This run uses the ASAP7 PDK with modified .lib files. The gates' delay, capacitance and power values were changed, so the results differ from those of the original ASAP7. The other PDK files (.lef, .gds, wire RC) are unchanged.

### config.mk
export PLATFORM = asap7
export DESIGN_NAME = seq_muldiv_unit
export DESIGN_NICKNAME = d
export VERILOG_FILES = /design/src/rtl/seq_muldiv_unit.sv
export SDC_FILE = /design/constraint.sdc
export NUM_CORES = 1
export LEC_CHECK = 0
export BC_NLDM_LIB_FILES = /design/modified/asap7sc7p5t_AO_RVT_FF_nldm_211120.lib /design/modified/asap7sc7p5t_INVBUF_RVT_FF_nldm_220122.lib /design/modified/asap7sc7p5t_OA_RVT_FF_nldm_211120.lib /design/modified/asap7sc7p5t_SIMPLE_RVT_FF_nldm_211120.lib /design/modified/asap7sc7p5t_SEQ_RVT_FF_nldm_220123.lib
export BUFFER_PORTS_ARGS = -buffer_cell BUFx2_ASAP7_75t_R
export CAP_MARGIN = 20
export CORE_MARGIN = 1
export CORE_UTILIZATION = 25
export CORNER = BC
export DETAILED_ROUTE_END_ITERATION = 10
export GPL_TIMING_DRIVEN = 0
export SLEW_MARGIN = 20
export SYNTH_ARGS = -nofsm -noshare
export SYNTH_HDL_FRONTEND = slang
export SYNTH_SLANG_ARGS = --single-unit
### constraint.sdc
# times in ps, capacitances in fF
create_clock -name clock -period 450 [get_ports clock]
set_input_delay 67.5 -clock clock [delete_from_list [all_inputs] [get_ports clock]]
set_output_delay 67.5 -clock clock [all_outputs]
set_load 2 [all_outputs]
### src/rtl/seq_muldiv_unit.sv
// Multi-cycle unsigned WIDTHxWIDTH multiply / WIDTH/WIDTH restoring divide.
// The unit iterates one bit per clock and drives a one-cycle done pulse with a registered 2*WIDTH result.
module seq_muldiv_unit #(
  parameter int unsigned WIDTH = 8
) (
  input  logic               clock,
  input  logic               reset_n,
  input  logic               start,
  input  logic               op,
  input  logic [WIDTH-1:0]   a,
  input  logic [WIDTH-1:0]   b,
  output logic               busy,
  output logic               done,
  output logic               div_by_zero,
  output logic [2*WIDTH-1:0] result
);

  localparam int unsigned CW = $clog2(WIDTH + 1);

  typedef enum logic [1:0] {IDLE, CALC, DONE} state_e;

  state_e             state_q, state_d;
  logic               op_q, op_d;
  logic [WIDTH-1:0]   hi_q, hi_d;
  logic [WIDTH-1:0]   lo_q, lo_d;
  logic [WIDTH-1:0]   opb_q, opb_d;
  logic [CW-1:0]      cnt_q, cnt_d;
  logic [2*WIDTH-1:0] result_q, result_d;
  logic               dbz_q, dbz_d;

  logic [WIDTH:0]     sum, mul_acc, shl, trial;

  always_ff @(posedge clock or negedge reset_n) begin
    if (!reset_n) begin
      state_q  <= IDLE;
      op_q     <= 1'b0;
      hi_q     <= '0;
      lo_q     <= '0;
      opb_q    <= '0;
      cnt_q    <= '0;
      result_q <= '0;
      dbz_q    <= 1'b0;
    end else begin
      state_q  <= state_d;
      op_q     <= op_d;
      hi_q     <= hi_d;
      lo_q     <= lo_d;
      opb_q    <= opb_d;
      cnt_q    <= cnt_d;
      result_q <= result_d;
      dbz_q    <= dbz_d;
    end
  end

  // hi holds the product upper half (multiply) or the partial remainder (divide);
  // lo holds the shifting multiplier (multiply) or dividend/quotient bits (divide).
  always_comb begin
    state_d  = state_q;
    op_d     = op_q;
    hi_d     = hi_q;
    lo_d     = lo_q;
    opb_d    = opb_q;
    cnt_d    = cnt_q;
    result_d = result_q;
    dbz_d    = dbz_q;

    sum     = {1'b0, hi_q} + {1'b0, opb_q};
    mul_acc = lo_q[0] ? sum : {1'b0, hi_q};
    shl     = {hi_q, lo_q[WIDTH-1]};
    trial   = shl - {1'b0, opb_q};

    unique case (state_q)
      IDLE: begin
        if (start) begin
          state_d = CALC;
          op_d    = op;
          opb_d   = b;
          hi_d    = '0;
          lo_d    = a;
          cnt_d   = '0;
          dbz_d   = 1'b0;
        end
      end
      CALC: begin
        cnt_d = cnt_q + CW'(1);
        if (!op_q) begin
          hi_d = mul_acc[WIDTH:1];
          lo_d = {mul_acc[0], lo_q[WIDTH-1:1]};
        end else if (!trial[WIDTH]) begin
          hi_d = trial[WIDTH-1:0];
          lo_d = {lo_q[WIDTH-2:0], 1'b1};
        end else begin
          hi_d = shl[WIDTH-1:0];
          lo_d = {lo_q[WIDTH-2:0], 1'b0};
        end
        // A zero divisor never fails the trial subtract, so the restoring loop
        // naturally yields quotient all-ones and remainder equal to the dividend.
        if (cnt_q == CW'(WIDTH - 1)) begin
          state_d  = DONE;
          result_d = {hi_d, lo_d};
          dbz_d    = op_q && (opb_q == '0);
        end
      end
      DONE:    state_d = IDLE;
      default: state_d = IDLE;
    endcase
  end

  assign busy        = (state_q == CALC);
  assign done        = (state_q == DONE);
  assign div_by_zero = dbz_q;
  assign result      = result_q;

endmodule

### asap7_excerpts/config.mk
# Some lines of asap7/config.mk
# The design's config.mk overrides what is set with ?=.
export DONT_USE_CELLS          = *x1p*_ASAP7* *xp*_ASAP7*
export DONT_USE_CELLS          += SDF* ICG*
export IO_PLACER_H             ?= M4
export IO_PLACER_V             ?= M5
export MIN_ROUTING_LAYER       ?= M2
export MIN_CLK_ROUTING_LAYER   ?= M4
export MAX_ROUTING_LAYER       ?= M7
### asap7_excerpts/tech.lef
# Some lines of asap7/lef/asap7_tech_1x_201209.lef
LAYER M2
  TYPE ROUTING ;
  DIRECTION HORIZONTAL ;
  WIDTH 0.018 ;
  PITCH 0.045 0.036 ;
END M2
LAYER M3
  TYPE ROUTING ;
  DIRECTION VERTICAL ;
  PITCH 0.036 ;
  WIDTH 0.018 ;
END M3
LAYER M4
  TYPE ROUTING ;
  DIRECTION HORIZONTAL ;
  PITCH 0.048 ;
  WIDTH 0.024 ;
END M4
LAYER M5
  TYPE ROUTING ;
  DIRECTION VERTICAL ;
  PITCH 0.048 ;
  WIDTH 0.024 ;
END M5
LAYER M6
  TYPE ROUTING ;
  DIRECTION HORIZONTAL ;
  PITCH 0.064 ;
  WIDTH 0.032 ;
END M6
LAYER M7
  TYPE ROUTING ;
  DIRECTION VERTICAL ;
  PITCH 0.064 ;
  WIDTH 0.032 ;
  TYPE ROUTING ;
  DIRECTION VERTICAL ;
END M7
# Some lines of asap7/lef/asap7sc7p5t_28_R_1x_220121a.lef
SITE asap7sc7p5t
  CLASS CORE ;
  SIZE 0.054 BY 0.270 ;
END asap7sc7p5t
### asap7_excerpts/setRC.tcl
# Some lines of asap7/setRC.tcl
# Resistance in kohm and capacitance in fF, per um of wire. Final timing uses extracted values instead.
set_layer_rc -layer M2 -resistance 4.62311E-02 -capacitance 1.84542E-01
set_layer_rc -layer M3 -resistance 3.63251E-02 -capacitance 1.53955E-01
set_layer_rc -layer M4 -resistance 2.03083E-02 -capacitance 1.89434E-01
set_layer_rc -layer M5 -resistance 1.93005E-02 -capacitance 1.71593E-01
set_layer_rc -layer M6 -resistance 1.18619E-02 -capacitance 1.76146E-01
set_layer_rc -layer M7 -resistance 1.25311E-02 -capacitance 1.47030E-01
set_wire_rc -signal -resistance 3.23151E-02 -capacitance 1.73323E-01
set_wire_rc -clock -resistance 5.13971E-02 -capacitance 1.44549E-01
### asap7_excerpts/modified/cells.lib
/* modified .lib (not the original values) */
/* An excerpt, not the whole library; the values are the modified ones that the flow read. It holds,
   for a selection of cell families, the type with the most total area after synthesis (run 1). It
   also covers part of the worst setup path after layout (run 1). Some of that path's arcs have
   their delay table, with only the index points near the path's slews and loads. Where several
   tables fit an arc's edges, the slowest sets its delay; tables that set no delay on this path are
   left out. Further tables are examples, with their first few index points only. Units and nominal
   conditions, the same in each file, are given once. Other cells, attributes and tables are
   omitted. */
/* /design/modified/asap7sc7p5t_AO_RVT_FF_nldm_211120.lib (modified) */
library (asap7sc7p5t_AO_RVT_FF_nldm_211120) {
  delay_model : table_lookup;
  capacitive_load_unit (1,ff);
  leakage_power_unit : "1pW";
  time_unit : "1ps";
  voltage_unit : "1V";
  input_threshold_pct_fall : 50;
  input_threshold_pct_rise : 50;
  nom_voltage : 0.77;
  output_threshold_pct_fall : 50;
  output_threshold_pct_rise : 50;
  slew_lower_threshold_pct_fall : 10;
  slew_lower_threshold_pct_rise : 10;
  slew_upper_threshold_pct_fall : 90;
  slew_upper_threshold_pct_rise : 90;
  lu_table_template (delay_template_7x7_x1) {
    variable_1 : input_net_transition;
    variable_2 : total_output_net_capacitance;
  }
  power_lut_template (power_template_7x7_x1) {
    variable_1 : input_transition_time;
    variable_2 : total_output_net_capacitance;
  }
  cell (AO21x1_ASAP7_75t_R) {
    area : 0.08748;
    leakage_power () {
      value : 34.4463;
    }
    pin (Y) {
      direction : output;
      function : "(A1 * A2) + (B)";
      max_capacitance : 46.08;
      timing () {
        related_pin : "A1";
        timing_sense : positive_unate;
        timing_type : combinational;
        cell_rise (delay_template_7x7_x1) {
          index_1 ("20, 40");
          index_2 ("0.72, 1.44");
          values ( \
            "19.9001, 23.049", \
            "22.6328, 25.8214" \
          );
        }
      }
      internal_power () {
        related_pin : "B";
        when : "(!A1 * !A2)";
        rise_power (power_template_7x7_x1) {
          index_1 ("5, 10");
          index_2 ("0.72, 1.44, 2.88");
          values ( \
            "0.112107, 0.117381, 0.121954", \
            "0.106724, 0.111064, 0.115798" \
          );
        }
      }
    }
    pin (A1) {
      direction : input;
      capacitance : 0.79361;
    }
    pin (A2) {
      direction : input;
      capacitance : 0.811741;
    }
    pin (B) {
      direction : input;
      capacitance : 0.812113;
    }
  }
}
/* /design/modified/asap7sc7p5t_INVBUF_RVT_FF_nldm_220122.lib (modified) */
library (asap7sc7p5t_INVBUF_RVT_FF_nldm_211120) {
  lu_table_template (delay_template_7x7_x1) {
    variable_1 : input_net_transition;
    variable_2 : total_output_net_capacitance;
  }
  cell (BUFx2_ASAP7_75t_R) {
    area : 0.0729;
    leakage_power () {
      value : 39.1404;
    }
    pin (Y) {
      direction : output;
      function : "A";
      max_capacitance : 92.16;
      timing () {
        related_pin : "A";
        timing_sense : positive_unate;
        timing_type : combinational;
        cell_rise (delay_template_7x7_x1) {
          index_1 ("5, 10");
          index_2 ("1.44, 2.88, 5.76");
          values ( \
            "13.218, 15.6002, 19.8243", \
            "14.8063, 17.1824, 21.4091" \
          );
        }
      }
    }
    pin (A) {
      direction : input;
      capacitance : 0.738614;
    }
  }
  cell (INVx1_ASAP7_75t_R) {
    area : 0.04374;
    leakage_power () {
      value : 13.0465;
    }
    pin (Y) {
      direction : output;
      function : "!A";
      max_capacitance : 46.08;
      timing () {
        related_pin : "A";
        timing_sense : negative_unate;
        timing_type : combinational;
        cell_fall (delay_template_7x7_x1) {
          index_1 ("40, 80, 160");
          index_2 ("1.44, 2.88");
          values ( \
            "13.4072, 19.2551", \
            "17.0207, 24.7416", \
            "21.223, 31.5828" \
          );
        }
      }
    }
    pin (A) {
      direction : input;
      capacitance : 0.752088;
    }
  }
}
/* /design/modified/asap7sc7p5t_OA_RVT_FF_nldm_211120.lib (modified) */
library (asap7sc7p5t_OA_RVT_FF_nldm_211120) {
  lu_table_template (delay_template_7x7_x1) {
    variable_1 : input_net_transition;
    variable_2 : total_output_net_capacitance;
  }
  cell (OA211x2_ASAP7_75t_R) {
    area : 0.11664;
    leakage_power () {
      value : 47.2441;
    }
    pin (Y) {
      direction : output;
      function : "(A1 * B * C) + (A2 * B * C)";
      max_capacitance : 92.16;
    }
    pin (A1) {
      direction : input;
      capacitance : 0.551989;
    }
    pin (A2) {
      direction : input;
      capacitance : 0.581827;
    }
    pin (B) {
      direction : input;
      capacitance : 0.445757;
    }
    pin (C) {
      direction : input;
      capacitance : 0.456206;
    }
  }
  cell (OA21x2_ASAP7_75t_R) {
    area : 0.10206;
    pin (Y) {
      direction : output;
      function : "(A1 * B) + (A2 * B)";
      max_capacitance : 92.16;
      timing () {
        related_pin : "B";
        timing_sense : positive_unate;
        timing_type : combinational;
        when : "(A1 * !A2)";
        cell_rise (delay_template_7x7_x1) {
          index_1 ("5, 10, 20");
          index_2 ("1.44, 2.88, 5.76");
          values ( \
            "17.5182, 20.2732, 25.0022", \
            "18.5098, 21.263, 25.9924", \
            "20.4461, 23.1955, 27.9286" \
          );
        }
      }
    }
    pin (A1) {
      direction : input;
      capacitance : 0.630724;
    }
    pin (A2) {
      direction : input;
      capacitance : 0.66146;
    }
    pin (B) {
      direction : input;
      capacitance : 0.649047;
    }
  }
}
/* /design/modified/asap7sc7p5t_SIMPLE_RVT_FF_nldm_211120.lib (modified) */
library (asap7sc7p5t_SIMPLE_RVT_FF_nldm_250407) {
  lu_table_template (delay_template_7x7) {
    variable_1 : input_net_transition;
    variable_2 : total_output_net_capacitance;
  }
  power_lut_template (power_template_7x7) {
    variable_1 : input_transition_time;
    variable_2 : total_output_net_capacitance;
  }
  cell (AND2x2_ASAP7_75t_R) {
    area : 0.08748;
    cell_leakage_power : 50.2642;
    leakage_power () {
      value : 50.2642;
    }
    pin (Y) {
      direction : output;
      function : "(A * B)";
      max_capacitance : 92.16;
      timing () {
        related_pin : "A";
        timing_sense : positive_unate;
        timing_type : combinational;
        cell_rise (delay_template_7x7) {
          index_1 ("5, 10");
          index_2 ("1.44, 2.88, 5.76");
          values ( \
            "14.6598, 17.17, 21.5001", \
            "15.6383, 18.1461, 22.4705" \
          );
        }
      }
    }
    pin (A) {
      direction : input;
      capacitance : 0.559872;
    }
    pin (B) {
      direction : input;
      capacitance : 0.571241;
    }
  }
  cell (MAJx2_ASAP7_75t_R) {
    area : 0.13122;
    cell_leakage_power : 80.7536;
    leakage_power () {
      value : 80.7536;
    }
    pin (Y) {
      direction : output;
      function : "(A * B) + (A * C) + (B * C)";
      max_capacitance : 92.16;
      timing () {
        related_pin : "A";
        timing_sense : positive_unate;
        timing_type : combinational;
        when : "(!B * C)";
        cell_rise (delay_template_7x7) {
          index_1 ("10, 20, 40, 80");
          index_2 ("1.44, 2.88");
          values ( \
            "30.396, 34.716", \
            "35.2039, 39.511", \
            "42.1247, 46.4746", \
            "51.1965, 55.6604" \
          );
        }
      }
    }
    pin (A) {
      direction : input;
      capacitance : 0.798708;
    }
    pin (B) {
      direction : input;
      capacitance : 1.51335;
    }
    pin (C) {
      direction : input;
      capacitance : 1.30324;
    }
  }
  cell (NAND2x1_ASAP7_75t_R) {
    area : 0.08748;
    cell_leakage_power : 29.2091;
    leakage_power () {
      value : 29.2091;
    }
    pin (Y) {
      direction : output;
      function : "(!A) + (!B)";
      max_capacitance : 46.08;
      timing () {
        related_pin : "A";
        timing_sense : negative_unate;
        timing_type : combinational;
        cell_rise (delay_template_7x7) {
          index_1 ("5, 10");
          index_2 ("0.72, 1.44");
          values ( \
            "12.9507, 16.2945", \
            "15.6879, 19.0517" \
          );
        }
      }
    }
    pin (A) {
      direction : input;
      capacitance : 1.19767;
    }
    pin (B) {
      direction : input;
      capacitance : 1.19941;
    }
  }
  cell (NOR2x1_ASAP7_75t_R) {
    area : 0.08748;
    cell_leakage_power : 33.9459;
    leakage_power () {
      value : 33.9459;
    }
    pin (Y) {
      direction : output;
      function : "(!A * !B)";
      max_capacitance : 46.08;
      internal_power () {
        related_pin : "B";
        rise_power (power_template_7x7) {
          index_1 ("5, 10, 20");
          index_2 ("0.72, 1.44");
          values ( \
            "0.448738, 0.459109", \
            "0.437208, 0.445808", \
            "0.435171, 0.439534" \
          );
        }
      }
    }
    pin (A) {
      direction : input;
      capacitance : 1.00228;
    }
    pin (B) {
      direction : input;
      capacitance : 1.01585;
    }
  }
  cell (NOR2x2_ASAP7_75t_R) {
    area : 0.1458;
    pin (Y) {
      direction : output;
      function : "(!A * !B)";
      max_capacitance : 92.16;
      timing () {
        related_pin : "B";
        timing_sense : negative_unate;
        timing_type : combinational;
        cell_fall (delay_template_7x7) {
          index_1 ("40, 80");
          index_2 ("1.44, 2.88");
          values ( \
            "18.3324, 23.8797", \
            "23.3455, 30.6326" \
          );
        }
      }
    }
    pin (A) {
      direction : input;
      capacitance : 1.93965;
    }
    pin (B) {
      direction : input;
      capacitance : 2.04845;
    }
  }
  cell (OR3x1_ASAP7_75t_R) {
    area : 0.08748;
    cell_leakage_power : 34.2191;
    leakage_power () {
      value : 34.2191;
    }
    pin (Y) {
      direction : output;
      function : "(A) + (B) + (C)";
      max_capacitance : 46.08;
      timing () {
        related_pin : "A";
        timing_sense : positive_unate;
        timing_type : combinational;
        cell_rise (delay_template_7x7) {
          index_1 ("5, 10");
          index_2 ("0.72, 1.44, 2.88");
          values ( \
            "12.0825, 14.6, 19.3186", \
            "13.7846, 16.3052, 21.0329" \
          );
        }
      }
    }
    pin (A) {
      direction : input;
      capacitance : 0.738675;
    }
    pin (B) {
      direction : input;
      capacitance : 0.692901;
    }
    pin (C) {
      direction : input;
      capacitance : 0.730283;
    }
  }
  cell (TIEHIx1_ASAP7_75t_R) {
    area : 0.04374;
    cell_leakage_power : 0.596744;
    leakage_power () {
      value : 0.596744;
    }
    pin (H) {
      direction : output;
      function : "1";
    }
  }
  cell (XNOR2x1_ASAP7_75t_R) {
    area : 0.17496;
    pin (Y) {
      direction : output;
      function : "(A * B) + (!A * !B)";
      max_capacitance : 46.08;
      timing () {
        related_pin : "B";
        timing_sense : positive_unate;
        timing_type : combinational;
        when : "A";
        cell_rise (delay_template_7x7) {
          index_1 ("10, 20");
          index_2 ("0.72, 1.44");
          values ( \
            "14.7901, 16.1884", \
            "16.4604, 17.8736" \
          );
        }
      }
    }
    pin (A) {
      direction : input;
      capacitance : 2.13515;
    }
    pin (B) {
      direction : input;
      capacitance : 2.15803;
    }
  }
  cell (XNOR2x2_ASAP7_75t_R) {
    area : 0.16038;
    cell_leakage_power : 117.317;
    leakage_power () {
      value : 117.317;
    }
    pin (Y) {
      direction : output;
      function : "(A * B) + (!A * !B)";
      max_capacitance : 92.16;
    }
    pin (A) {
      direction : input;
      capacitance : 1.37444;
    }
    pin (B) {
      direction : input;
      capacitance : 1.28821;
    }
  }
}
/* /design/modified/asap7sc7p5t_SEQ_RVT_FF_nldm_220123.lib (modified) */
library (asap7sc7p5t_SEQ_RVT_FF_nldm_220123) {
  lu_table_template (delay_template_7x7) {
    variable_1 : input_net_transition;
    variable_2 : total_output_net_capacitance;
  }
  power_lut_template (passive_power_template_7x1) {
    variable_1 : input_transition_time;
  }
  cell (DFFASRHQNx1_ASAP7_75t_R) {
    area : 0.37908;
    leakage_power () {
      value : 135.376;
    }
    pin (QN) {
      direction : output;
      function : "IQN";
      max_capacitance : 46.08;
      timing () {
        related_pin : "CLK";
        timing_sense : non_unate;
        timing_type : rising_edge;
        cell_rise (delay_template_7x7) {
          index_1 ("20, 40");
          index_2 ("2.88, 5.76");
          values ( \
            "74.8008, 89.1257", \
            "80.6147, 94.9386" \
          );
        }
      }
    }
    pin (CLK) {
      direction : input;
      capacitance : 0.503152;
      internal_power () {
        when : "(!D * !RESETN * !SETN * !QN)";
        rise_power (passive_power_template_7x1) {
          index_1 ("5, 10");
          values ( \
            "0.23415, 0.230762" \
          );
        }
      }
    }
    pin (D) {
      direction : input;
      capacitance : 0.623429;
    }
    pin (RESETN) {
      direction : input;
      capacitance : 0.802909;
    }
    pin (SETN) {
      direction : input;
      capacitance : 1.16446;
    }
    ff (IQN,IQNN) {
      clear : "!SETN";
      clocked_on : "CLK";
      next_state : "!D";
      preset : "!RESETN";
    }
  }
}
Results with the modified .lib:
Word level (Yosys, flattened, before mapping)
Cells that the tools add are included.

word-level totals
  register bits = 48
  bits of input ports = 20
  word-level logic and storage cells = 42

operators by class
  add/sub/neg operators = 3
  equal/unequal tests = 5
  mux-type cells = 17
  reduce and logical (&&, ||, !) cells = 9

operators by type and width
  kind                   count
  $mux W8                5
  $pmux W8 S2            2
  $add A8 B8 Y9          1
  $mux W9                1
  $sub A9 B8 Y9          1
  $logic_not A8 Y1       1
  $pmux W4 S2            1
  $reduce_and A2 Y1      4
  $add A4 B1 Y4 const B  1
  $eq A4 B3 Y1 const B   1
  $mux W2                2
  $mux W4                1
  $pmux W2 S2            1
  $mux W1                3
  $reduce_and A3 Y1      1
  $eq A2 B1 Y1 const B   1
  $eq A2 B2 Y1 const B   1
  $logic_not A2 Y1       1
  $ne A2 B1 Y1 const B   1
  $ne A2 B2 Y1 const B   1
  $pmux W1 S2            1
  $reduce_bool A2 Y1     1
  $logic_and A1 B1 Y1    1

Longest topological paths before layout
Gate-level depths: netlist (run 1).

  word-level depth = 4
  mapped depth = 13
  mapped depth without buffers = 12

Least setup slack after synthesis (run 1)
No wires, ideal clock.

  path kind = register -> register
  start point = reg hi_q[0]
  end point = reg hi_q[6]
  arrival = 463.6 ps
  data required time = 427.4 ps
  path slack = -36.3 ps
  stages on the path, launching flop included = 13
  path buffers = 0
  cells stage by stage = DFFASRHQNx1 NOR2x1 FAx1 INVx1 FAx1 MAJx2 MAJx2 AO21x1 OA21x2 XNOR2x1 AO21x1 OA31x2 AO32x1

between the ends
  word-level cells in the longest chain between the ends = 4

RTL lines
  item                                                   line    RTL
  start, declared                                        24      logic [WIDTH-1:0] hi_q, hi_d;
  start signal, assigned                                 46      hi_q <= hi_d;
  $sub A9 B8 Y9 / $add A8 B8 Y9 (equally long branches)  70, 67
  $mux W8 / $mux W9 (equally long branches)              89, 68
  $mux W8 (*)                                            86      if (!op_q) begin
  $pmux W8 S2 (*)                                        72      unique case (state_q)

Every way passes the cells marked *; elsewhere a longest branch is shown, timed or not.
A chain may end at the register's enable or synchronous reset.

Worst setup path after layout (run 1)
Ends and elaborated chain as after synthesis.

Cells and area after synthesis (run 1), for the excerpt's cell types
instances and area
  cell type                      count  total area (µm²)
  DFFASRHQNx1                    48     18.196
  AO21x1                         43     3.762
  NOR2x1                         27     2.362
  OA211x2                        18     2.100
  AND2x2                         22     1.925
  OA21x2                         18     1.837
  INVx1                          40     1.750
  NAND2x1                        19     1.662
  XNOR2x2                        10     1.604
  OR3x1                          17     1.487
  MAJx2                          8      1.050
  BUFx2                          14     1.021
  XNOR2x1                        4      0.700
  NOR2x2                         2      0.292
  TIEHIx1                        1      0.044
  types not in the excerpt (29)  91     11.372
  all cells                      382    51.161

Worst setup path after layout (run 1), arc by arc
Loads are pin plus wire capacitance. Wire resistance can move a delay away from a plain table lookup.

launch
  path kind = register -> register
  launch clock arrival = 46.3 ps

arc by arc
  cell type    arc        edge in and out  wire delay to the input (ps)  input slew (ps)  fanout  output load (fF)  cell delay (ps)  output arrival (ps)
  DFFASRHQNx1  CLK to QN  rise to rise     0.0                           22.8             2       3.64              79.2             125.5
  NOR2x2       B to Y     rise to fall     0.5                           48.2             1       2.14              22.2             148.2
  FAx1         CI to CON  fall to rise     0.2                           25.8             2       1.92              43.7             192.1
  INVx1        A to Y     rise to fall     0.2                           65.0             1       2.55              21.0             213.2
  FAx1         A to CON   fall to rise     0.2                           27.5             2       1.85              42.5             255.9
  MAJx2        A to Y     rise to rise     0.1                           70.2             1       0.98              47.5             303.5
  MAJx2        A to Y     rise to rise     0.1                           15.5             2       2.35              35.7             339.3
  AO21x1       A1 to Y    rise to rise     0.2                           20.5             1       0.89              20.7             360.1
  OA21x2       B to Y     rise to rise     0.1                           12.1             1       2.18              20.3             380.4
  XNOR2x1      B to Y     rise to rise     0.2                           14.0             1       0.89              15.8             396.4
  AO21x1       A2 to Y    rise to rise     0.0                           11.8             1       0.77              19.5             415.9
  OA31x2       B1 to Y    rise to rise     0.1                           12.2             2       2.26              26.1             442.0
  AO32x1       A2 to Y    rise to rise     0.2                           13.5             1       0.68              25.0             467.3

end of the path
  arrival = 467.3 ps
  data required time = 479.2 ps
  path slack = 11.9 ps

Results with the modified .lib:
==> run metrics, run 1 <==
outcome=complete, no violations; #FFs+latches synth=48; endpoints failing setup=0; CTS tree=done; Tmin final=438.1 ps; proportion of layout cells with a drive suffix above 1=0.3838; Yosys top cell by area=DFFASRHQNx1; RSZ-0062 raised after global routing=true; first-pass GRT wire length=1876 µm; total wire length=1182 µm; DRT iter0 DRCs=87; I/O pins=39; total gr overflow=0; die height=16.31 µm; clk_skew=3.325 ps; Max Freq=2282 MHz; clock-pin slew on the worst setup and hold paths=23 ps; routed length on M4=111 µm; max_cap viols=0; # nets final=504; DRT Pass-1 Iters=2; yosys warns=1; critical path peak fanout=2; ANT nets after route=0; syn avg cell area=0.1339 µm²; row count=52; hpwl dp=883.7 µm; core area=200.2 µm²; Pwr Total=1522 µW; hold_buf cts=0; H-tree Lvls=2; Peak VDD IR=4185 µV; most numerous cell in the Yosys netlist=DFFASRHQNx1; GRT Total Usage=0.05465; clock buffer depth=2; commonest cells in the netlist=48 x DFFASRHQNx1, 43 x AO21x1, 40 x INVx1, 27 x NOR2x1, 22 x AND2x2; WP data required=479 ps; crit path kind=reg2reg; chip width=16.31 µm; CP startpoint kind=flip-flop; Sink Count=48; Async SR Flop Fraction=1.000; slew margin rel.=0.3615; final max-slew violation count=0; Synth Cell Area=51.16 µm²; Worst Path Arrival=467 ps; n_diodes=0; Port Buffers=38; largest net degree at the start of global routing=49; vias in the first global route=3632; register area share after synthesis=0.3557; RD Place Congestion=0.5381; Final Non-Filler Cells=586; DRC Markers=0; Synth cell types=44; top post-synthesis cells by area=DFFASRHQNx1 36%, AO21x1 7.4%, NOR2x1 4.6%; WL M3=567 µm; Synth-to-Final Area Change=18.24%; crit share post-route=0.9736; Placement Setup Slack=-57.40 ps; CP endpoint kind=flip-flop; post-synthesis cell count=382; M2 wire length=474 µm; HP Class=in2async; clock latency on the worst-skew pair=48 ps; top-area cell type share of the netlist area=0.3557; Crit Reg-Reg Startpoint=hi_q[0]; CP Launch Point=hi_q[0]; CTS Buf Count=5; Worst-Margin Slew=204.3 ps; PnR worst setup slack=11.86 ps; power density cells=25160 nW/µm²; Die Area=265.9 µm²; root buffer cell=BUFx4; routed vias/inst=6.457; Initial Utilization=0.2556; vias post-DR=3784; Primary FF master, synth=DFFASRHQNx1; Static Leak=0.01779 µW; Hold Vio Cnt, Final=0; WL/cell=2.017 µm; placed cells=571
[area by class of cell]
type	instances	area [µm²]
buffer	23	2.245
clock buffer	5	0.5103
clock inverter	3	0.2624
fill	963	139.7
inverter	44	2.041
multi-input combinational	266	28.72
sequential	48	18.20
tap	104	3.033
tie	48	2.100
timing repair buffer	45	3.383
[stage by stage]
| step | hold slack [ps] | area [µm²] | utilization | TNS, ps |
|---|---|---|---|---|
| 2_1_floorplan | 42.48 | 53.22 | - | -69.70 |
| 3_3_place_gp | 68.77 | 59.02 | 0.2949 | -163.3 |
| 3_5_place_dp | 69.66 | 59.02 | 0.2949 | -181.4 |
| 4_1_cts | 27.95 | 60.40 | 0.3018 | 0 |
| 5_1_grt | 22.69 | 60.49 | 0.3022 | -2.231 |
| 6_report | 18.09 | 60.49 | 0.3022 | 0 |
[timing repair]
item,in CTS,in global routing
pin swaps,3,3
gates resized for setup,3,0
setup endpoints to repair,6,2
setup buffers,6,1
[state kept, by name, indices dropped and copies added (netlist names)]
name         count
op_q             1
lo_q             8
div_by_zero      1
cnt_q            4
opb_q            8
hi_q             8
result          16
state_q          2
[layout by cell type, fill, tap and decap left out, types with 3 or more instances in the layout]
master        n
AND2x2       22
BUFx4         6
XNOR2x2      10
OA211x2      18
OAI22x1       3
DFFASRHQNx1  48
AO21x1       43
AND3x1        7
OA21x2       18
TIEHIx1      48
BUFx6f        7
MAJx2         8
OR4x1         4
INVx1        39
FAx1          3
OR2x2        10
OAI21x1      10
INVx3         3
XOR2x2        6
INVx2         3
NAND2x1      19
BUFx2        51
XNOR2x1       4
AND4x1        5
OA31x2        3
AO32x1        3
OR3x1        17
AOI21x1      10
BUFx3         9
NOR2x1       26
NOR2x2        3
[metal layers]
metal	up-vias	share of wire	GRT usage
M1	1429	-	-
M2	2128	0.40	0.1305
M3	202	0.48	0.1089
M4	25	0.094	0.01660
M5	0	0.024	0.009692
M6	0	0	0
M7	-	0	0
[cell families (layout without fill, tap and decap cells)]
| logic type | after synthesis | in the layout | synth area share |
|---|---|---|---|
| XOR/XNOR | 20 | 20 | 0.06384 |
| adder cells (fa/ha/maj) | 11 | 11 | 0.03249 |
| flip-flops | 48 | 48 | 0.3557 |
| AND/OR/NAND/NOR | 121 | 121 | 0.2200 |
| other | 1 | 48 | 0.0008549 |
| buffers and inverters | 67 | 120 | 0.08321 |
| AO/OA/AOI/OAI | 114 | 114 | 0.2439 |
[power breakdown]
part,leakage [µW],internal (µW),switching [µW]
sequential,0.00400,195,78.1
clock,0.000250,21.4,60.8
combinational,0.0135,530,636
[path summary, 6_finish.rpt]
kind | cells after the start | end | slack [ps]
min in group clock | 2 | op_q | 28
worst max-delay path | 12 | hi_q[6] | 12
worst min-delay path | 1 | opb_q[4] | 18
worst max register to register | 12 | hi_q[6] | 12
max in group asynchronous | 1 | lo_q[0] | 373
worst min register to register | 1 | cnt_q[2] | 70
[worst max-delay path, stage by stage, from the launching register on]
cell,delay [ps]
DFFASRHQNx1,79
NOR2x2,22
FAx1,44
INVx1,21
FAx1,43
MAJx2,48
MAJx2,36
AO21x1,21
OA21x2,20
XNOR2x1,16
AO21x1,19
OA31x2,26
AO32x1,25
Note: power is estimated with default switching activity, not from simulation.
==> inputs of run 2 (changes only) <==
--- a/config.mk
+++ b/config.mk
@@ -9,7 +9,7 @@
 export BUFFER_PORTS_ARGS = -buffer_cell BUFx2_ASAP7_75t_R
 export CAP_MARGIN = 20
 export CORE_MARGIN = 1
-export CORE_UTILIZATION = 25
+export CORE_UTILIZATION = 27
 export CORNER = BC
 export DETAILED_ROUTE_END_ITERATION = 10
 export GPL_TIMING_DRIVEN = 0
Results with the modified .lib:
==> run 2 against run 1 <==
  * Die area decreased by 6.5%
  * Count of clock-buffer cells in the layout grew 1
  * Clock skew is 0.14 ps higher
  * Power fell by 0.19%
  * Combinational power hardly changed
  * Cell area down 0.24%
  * Fmax decreased by 0.23%
  * Sequential share of layout area up 0.073 points
  * First-iteration DRC count fell by 2.3%
  * Clock power fell by 4.9%
  * Critical endpoint unchanged
  * Largest cell class unchanged
==> run metrics, run 2 (synthesis gave the netlist of run 1 again) <==
fin area=60.35 µm² (-0.24%); Fillers=912 (-5.3%); instance count on the critical path=12 (unchanged); Synth-to-Final Area Change=17.95%; critical path peak fanout=2 (unchanged); R2R setup slack=11 ps (about the same); CTS Buf Count=5 (unchanged); Final Non-Filler Cells=582 (-0.68%); DRT Pass-1 Iters=3 (+1); Tmin final=439.2 ps (+1.031 ps); Port Buffers=38 (unchanged); root buffer cell=BUFx4; WP data required=482 ps (+3 ps); max FFs per register=16 (unchanged); placed cells=567 (-0.70%); min-delay src=b[1]; Placement Setup Slack=-58.64 ps (-1.241 ps); PnR worst setup slack=10.83 ps (-1.031 ps); chip width=15.77 µm (-3.3%); endpoints failing setup=0 (unchanged); GRT Total Usage=0.05827 (+0.003617); H-tree Lvls=2 (unchanged); WL/cell=1.986 µm (-1.5%); crit-path leading delay family=adder cells; final max-slew violation count=0 (unchanged); clock buffer depth=2 (unchanged); DRC Markers=0 (unchanged); die height=15.77 µm (-3.3%); commonest non-fill, non-tap cell in the layout=BUFx2; CP startpoint kind=flip-flop; row count=50 (-3.8%); CP endpoint kind=flip-flop; ANT nets after route=0 (unchanged); I/O pins=39 (unchanged); clock-pin slew on the worst setup and hold paths=22 ps (about the same); most frequent cells in the layout=51 x BUFx2, 48 x DFFASRHQNx1, 48 x TIEHIx1; Initial Utilization=0.2763 (+0.02069); CTS tree=done; slew margin rel.=0.4488 (+0.08733); Crit Reg-Reg Startpoint=hi_q[0]; Worst Path Arrival=471 ps (+4 ps); first-pass GRT wire length=1843 µm (-1.8%); crit path kind=reg2reg; n_diodes=0 (unchanged); worst r2r path cells=12 (unchanged); Static Leak=0.01778 µW (about the same); Cell Chain, Critical Path=NOR2x2, FAx1, INVx1, FAx1, MAJx2, MAJx2, AO21x1, OA21x2, XNOR2x1, AO21x1, OA31x2, AO32x1; max_cap viols=0 (unchanged); hold endpoint=opb_q[1]; placed cell area=58.90 µm² (-0.20%); total gr overflow=0 (unchanged); Peak VDD IR=5001 µV (+19%); Worst-Margin Slew=176.4 ps (-27.94 ps); hpwl dp=858.9 µm (-2.8%); Die Area=248.5 µm² (-6.5%); crit share post-route=0.9759 (+0.002290); clk_skew=3.465 ps (+0.1403 ps); Crit path largest cell delay=78 ps (about the same); Max Freq=2277 MHz (-0.23%); proportion of layout cells with a drive suffix above 1=0.3838 (unchanged); vias in the first global route=3597 (-0.96%); routed vias/inst=6.565 (+1.7%); FF-to-FF End=hi_q[6]; HP Class=in2reg; # nets final=504 (unchanged); core area=185.2 µm² (-7.5%); Sink Count=48 (unchanged); clock latency on the worst-skew pair=47 ps (about the same); cell depth of the worst hold path=2; Hold Vio Cnt, Final=0 (unchanged); RD Place Congestion=0.5465 (+1.6%); CP max stage cell=DFFASRHQNx1; vias post-DR=3821 (+0.98%); largest net degree at the start of global routing=49 (unchanged); power density cells=25180 nW/µm² (about the same); DRT iter0 DRCs=85 (-2.3%); critical path buffer and inverter count=1 (unchanged); total wire length=1156 µm (-2.2%); outcome=complete, no violations; RSZ-0062 raised after global routing=true
-- run 2: cell types whose count changed in the layout (fill, tap and decap cells not counted) --
cell,delta
BUFx5,+1
INVx3,-2
INVx2,+2
INVx6,-1
-- run 2: layout make-up --
| cell class | instances | area [µm²] | share of cell area |
|---|---|---|---|
| clock buffers | 6 | 0.6269 | 0.01039 |
| plain buffers | 23 | 2.245 | 0.03721 |
| tie cells | 48 | 2.100 | 0.03479 |
| flip-flops and latches | 48 | 18.20 | 0.3015 |
| well taps | 100 | 2.916 | 0.04832 |
| repair buffers | 45 | 3.383 | 0.05605 |
| inverters | 44 | 2.041 | 0.03382 |
| multi-input cells | 266 | 28.72 | 0.4760 |
| clock inverters | 2 | 0.1166 | 0.001933 |
-- run 2: worst reg2reg max path: stages, from the launching register on --
cell	delay [ps]
DFFASRHQNx1	78
NOR2x2	22
FAx1	45
INVx1	22
FAx1	44
MAJx2	48
MAJx2	35
AO21x1	20
OA21x2	20
XNOR2x1	16
AO21x1	20
OA31x2	26
AO32x1	26
-- run 2: layer usage --
| layer | track usage | vias up | routed length, µm | part of all wire |
|---|---|---|---|---|
| M3 | 0.1105 | 214 | 538 | 0.47 |
| M7 | 0 | - | 0 | 0 |
| M4 | 0.01533 | 29 | 89 | 0.077 |
| M5 | 0.01577 | 0 | 37 | 0.032 |
| M1 | - | 1429 | - | - |
| M2 | 0.1428 | 2149 | 490 | 0.42 |
| M6 | 0 | 0 | 0 | 0 |
-- run 2: report_power, final --
part           leakage, µW  internal (µW)  total, µW  switching [µW]
Combinational       0.0135            531       1170             637
Clock             0.000241           23.4       78.2            54.8
Sequential         0.00400            195        273            77.6
-- run 2: how the worst max path moves through the flow --
| stage | start | slack (ps) | end |
|---|---|---|---|
| final | hi_q[0] | 11 | hi_q[6] |
| after global routing | hi_q[0] | -4 | hi_q[6] |
| after CTS | opb_q[1] | 0.8 | hi_q[6] |
| after detailed placement | hi_q[0] | -59 | hi_q[6] |
| after global placement | hi_q[0] | -54 | hi_q[6] |
| after floorplan | hi_q[0] | -29 | hi_q[6] |
-- run 2: what timing repair did --
action	CTS	global route
setup buffers	6	1
gates resized for setup	3	0
pin swaps	3	3
hold buffers	0	0
setup endpoints to repair	6	2
-- run 2: stage by stage --
stage / TNS (ps) / hold WS (ps) / utilization / total power, µW
CTS: 0 / 27.91 / 0.3254 / 1515
global placement: -169.0 / 69.06 / 0.3181 / 1410
detailed placement: -187.6 / 69.31 / 0.3181 / 1421
floorplan: -69.70 / 42.48 / - / 1276
finish: 0 / 29.27 / 0.3259 / 1519
global route: -4.012 / 26.38 / 0.3259 / 1580
==> inputs of run 3 (changes only) <==
--- a/config.mk
+++ b/config.mk
@@ -9,10 +9,11 @@
 export BUFFER_PORTS_ARGS = -buffer_cell BUFx2_ASAP7_75t_R
 export CAP_MARGIN = 20
 export CORE_MARGIN = 1
-export CORE_UTILIZATION = 27
+export CORE_UTILIZATION = 45
 export CORNER = BC
 export DETAILED_ROUTE_END_ITERATION = 10
 export GPL_TIMING_DRIVEN = 0
+export PLACE_DENSITY = 0.68
 export SLEW_MARGIN = 20
 export SYNTH_ARGS = -nofsm -noshare
 export SYNTH_HDL_FRONTEND = slang
Results with the modified .lib:
==> run 3 against run 2 <==
  * Power down 0.59%
  * Critical path depth up 2
  * Combinational power is essentially flat
==> run metrics, run 3 (synthesis gave the netlist of run 1 again) <==
DRT Pass-1 Iters=4 (+1); CTS Buf Count=5 (unchanged); max FFs per register=16 (unchanged); RSZ-0062 raised after global routing=true; GRT Total Usage=0.08001 (+0.02174); crit path kind=reg2reg; worst r2r path cells=14 (+2); clock-pin slew on the worst setup and hold paths=37 ps (+14 ps); WP data required=479 ps (-3 ps); RD Place Congestion=0.5741 (+5.1%); proportion of layout cells with a drive suffix above 1=0.3843 (+0.0004801); clk_skew=5.753 ps (+2.288 ps); Synth-to-Final Area Change=16.79%; max_cap viols=0 (unchanged); Die Area=160.3 µm² (-35%); Crit Reg-Reg Startpoint=opb_q[0]; M2 wire length=440 µm (-10%); core area=111.5 µm² (-40%); Tmin final=444.2 ps (+5.022 ps); # nets final=506 (+0.40%); root buffer cell=BUFx2; I/O pins=39 (unchanged); final core occ=0.5361 (+0.2102); CP endpoint kind=flip-flop; clock latency on the worst-skew pair=48 ps (about the same); clock buffer depth=2 (unchanged); WL M3=513 µm (-4.6%); critical path peak fanout=7 (+5); total wire length=1057 µm (-8.6%); chip width=12.66 µm (-20%); vias post-DR=3728 (-2.4%); FF-to-FF End=hi_q[6]; most frequent cells in the layout=56 x BUFx2, 48 x DFFASRHQNx1, 48 x TIEHIx1; outcome=complete, no violations; Max Freq=2251 MHz (-1.1%); hold_buf cts=0 (unchanged); row count=39 (-22%); PnR worst setup slack=5.811 ps (-5.022 ps); ANT nets after route=0 (unchanged); Hold Vio Cnt, Final=0 (unchanged); power density cells=25280 nW/µm² (+0.40%); Static Leak=0.01778 µW (about the same); WL/cell=1.881 µm (-5.3%); vias in the first global route=3347 (-7.0%); Peak VDD IR=6316 µV (+26%); crit share post-route=0.9871 (+0.01116); CTS tree=done; Port Buffers=38 (unchanged); Initial Utilization=0.4590 (+0.1828); commonest non-fill, non-tap cell in the layout=BUFx2; die height=12.66 µm (-20%); H-tree Lvls=2 (unchanged); Worst Path Arrival=473 ps (+2 ps); endpoints failing setup=0 (unchanged); routed length on M4=81 µm (-9.0%); slew margin rel.=0.4216 (-0.02720); Placement Setup Slack=-55.95 ps (+2.691 ps); largest net degree at the start of global routing=49 (unchanged); R2R setup slack=6 ps (-5 ps); DRC Markers=0 (unchanged); routed vias/inst=6.633 (+1.0%); Sink Count=48 (unchanged); CP startpoint kind=flip-flop; first-pass GRT wire length=1678 µm (-9.0%); DRT iter0 DRCs=82 (-3.5%); total gr overflow=0 (unchanged); HP Class=in2async; hpwl dp=788.6 µm (-8.2%); final max-slew violation count=0 (unchanged); Worst-Margin Slew=185.1 ps (+8.705 ps); n_diodes=0 (unchanged); top layer in use=M5
-- run 3: cell count changes in the layout (fill, tap and decap cells not counted) --
cell	delta
INVx2	-3
BUFx3	+2
BUFx5	-1
INVx4	+3
INVx1	+1
BUFx2	+5
BUFx4	-5
-- run 3: layout make-up --
cell class	instances	area (µm²)
buffer	23	2.245
clock buffer	5	0.3645
clock inverter	3	0.2624
fill	617	51.70
inverter	44	2.027
multi-input combinational	266	28.72
sequential	48	18.20
tap	78	2.274
tie	48	2.100
timing repair buffer	47	3.558
-- run 3: critical path: stages (launching register included) --
cell	delay (ps)
DFFASRHQNx1	67
BUFx3	23
NOR2x2	19
FAx1	43
INVx1	22
FAx1	34
BUFx3	23
MAJx2	31
MAJx2	35
AO21x1	21
OA21x2	20
XNOR2x1	16
AO21x1	19
OA31x2	27
AO32x1	26
-- run 3: worst max-delay path by stage --
| stage | from | endpoint | cells after the start | slack (ps) |
|---|---|---|---|---|
| 4_1_cts | opb_q[1] | hi_q[6] | 13 | 2 |
| 2_1_floorplan | hi_q[0] | hi_q[6] | 12 | -29 |
| 3_3_place_gp | hi_q[0] | hi_q[6] | 12 | -53 |
| 6_report | opb_q[0] | hi_q[6] | 14 | 6 |
| 3_5_place_dp | hi_q[0] | hi_q[6] | 12 | -56 |
| 5_1_grt | opb_q[0] | hi_q[6] | 14 | -5 |
-- run 3: where the power goes --
group          total [µW]  switching (µW)  internal [µW]
Combinational        1160             631            534
Sequential            273            77.2            195
Clock                73.6            59.8           13.8
-- run 3: what timing repair did --
item / 4_1_cts / 5_1_grt
pin swaps: 3 / 4
resized for setup: 2 / 0
setup buffers: 5 / 4
gates cloned: 0 / 0
endpoints found under the setup margin: 6 / 2
-- run 3: through the flow --
step                cells  total power [µW]  area, µm²  setup TNS [ps]  hold slack [ps]
finish                562              1510      59.75               0            16.33
global route          562              1566      59.75          -4.830            22.81
CTS                   558              1499      59.40               0            25.09
detailed placement    545              1413      58.26          -172.2            69.63
global placement      545              1403      58.26          -161.6            68.79
floorplan             429              1276      53.22          -69.70            42.48
-- run 3: layer usage --
metal | vias to the layer above | global-route usage
M7 | - | 0
M6 | 0 | 0
M5 | 0 | 0.01622
M4 | 25 | 0.02135
M3 | 182 | 0.1604
M2 | 2088 | 0.1928
M1 | 1433 | -
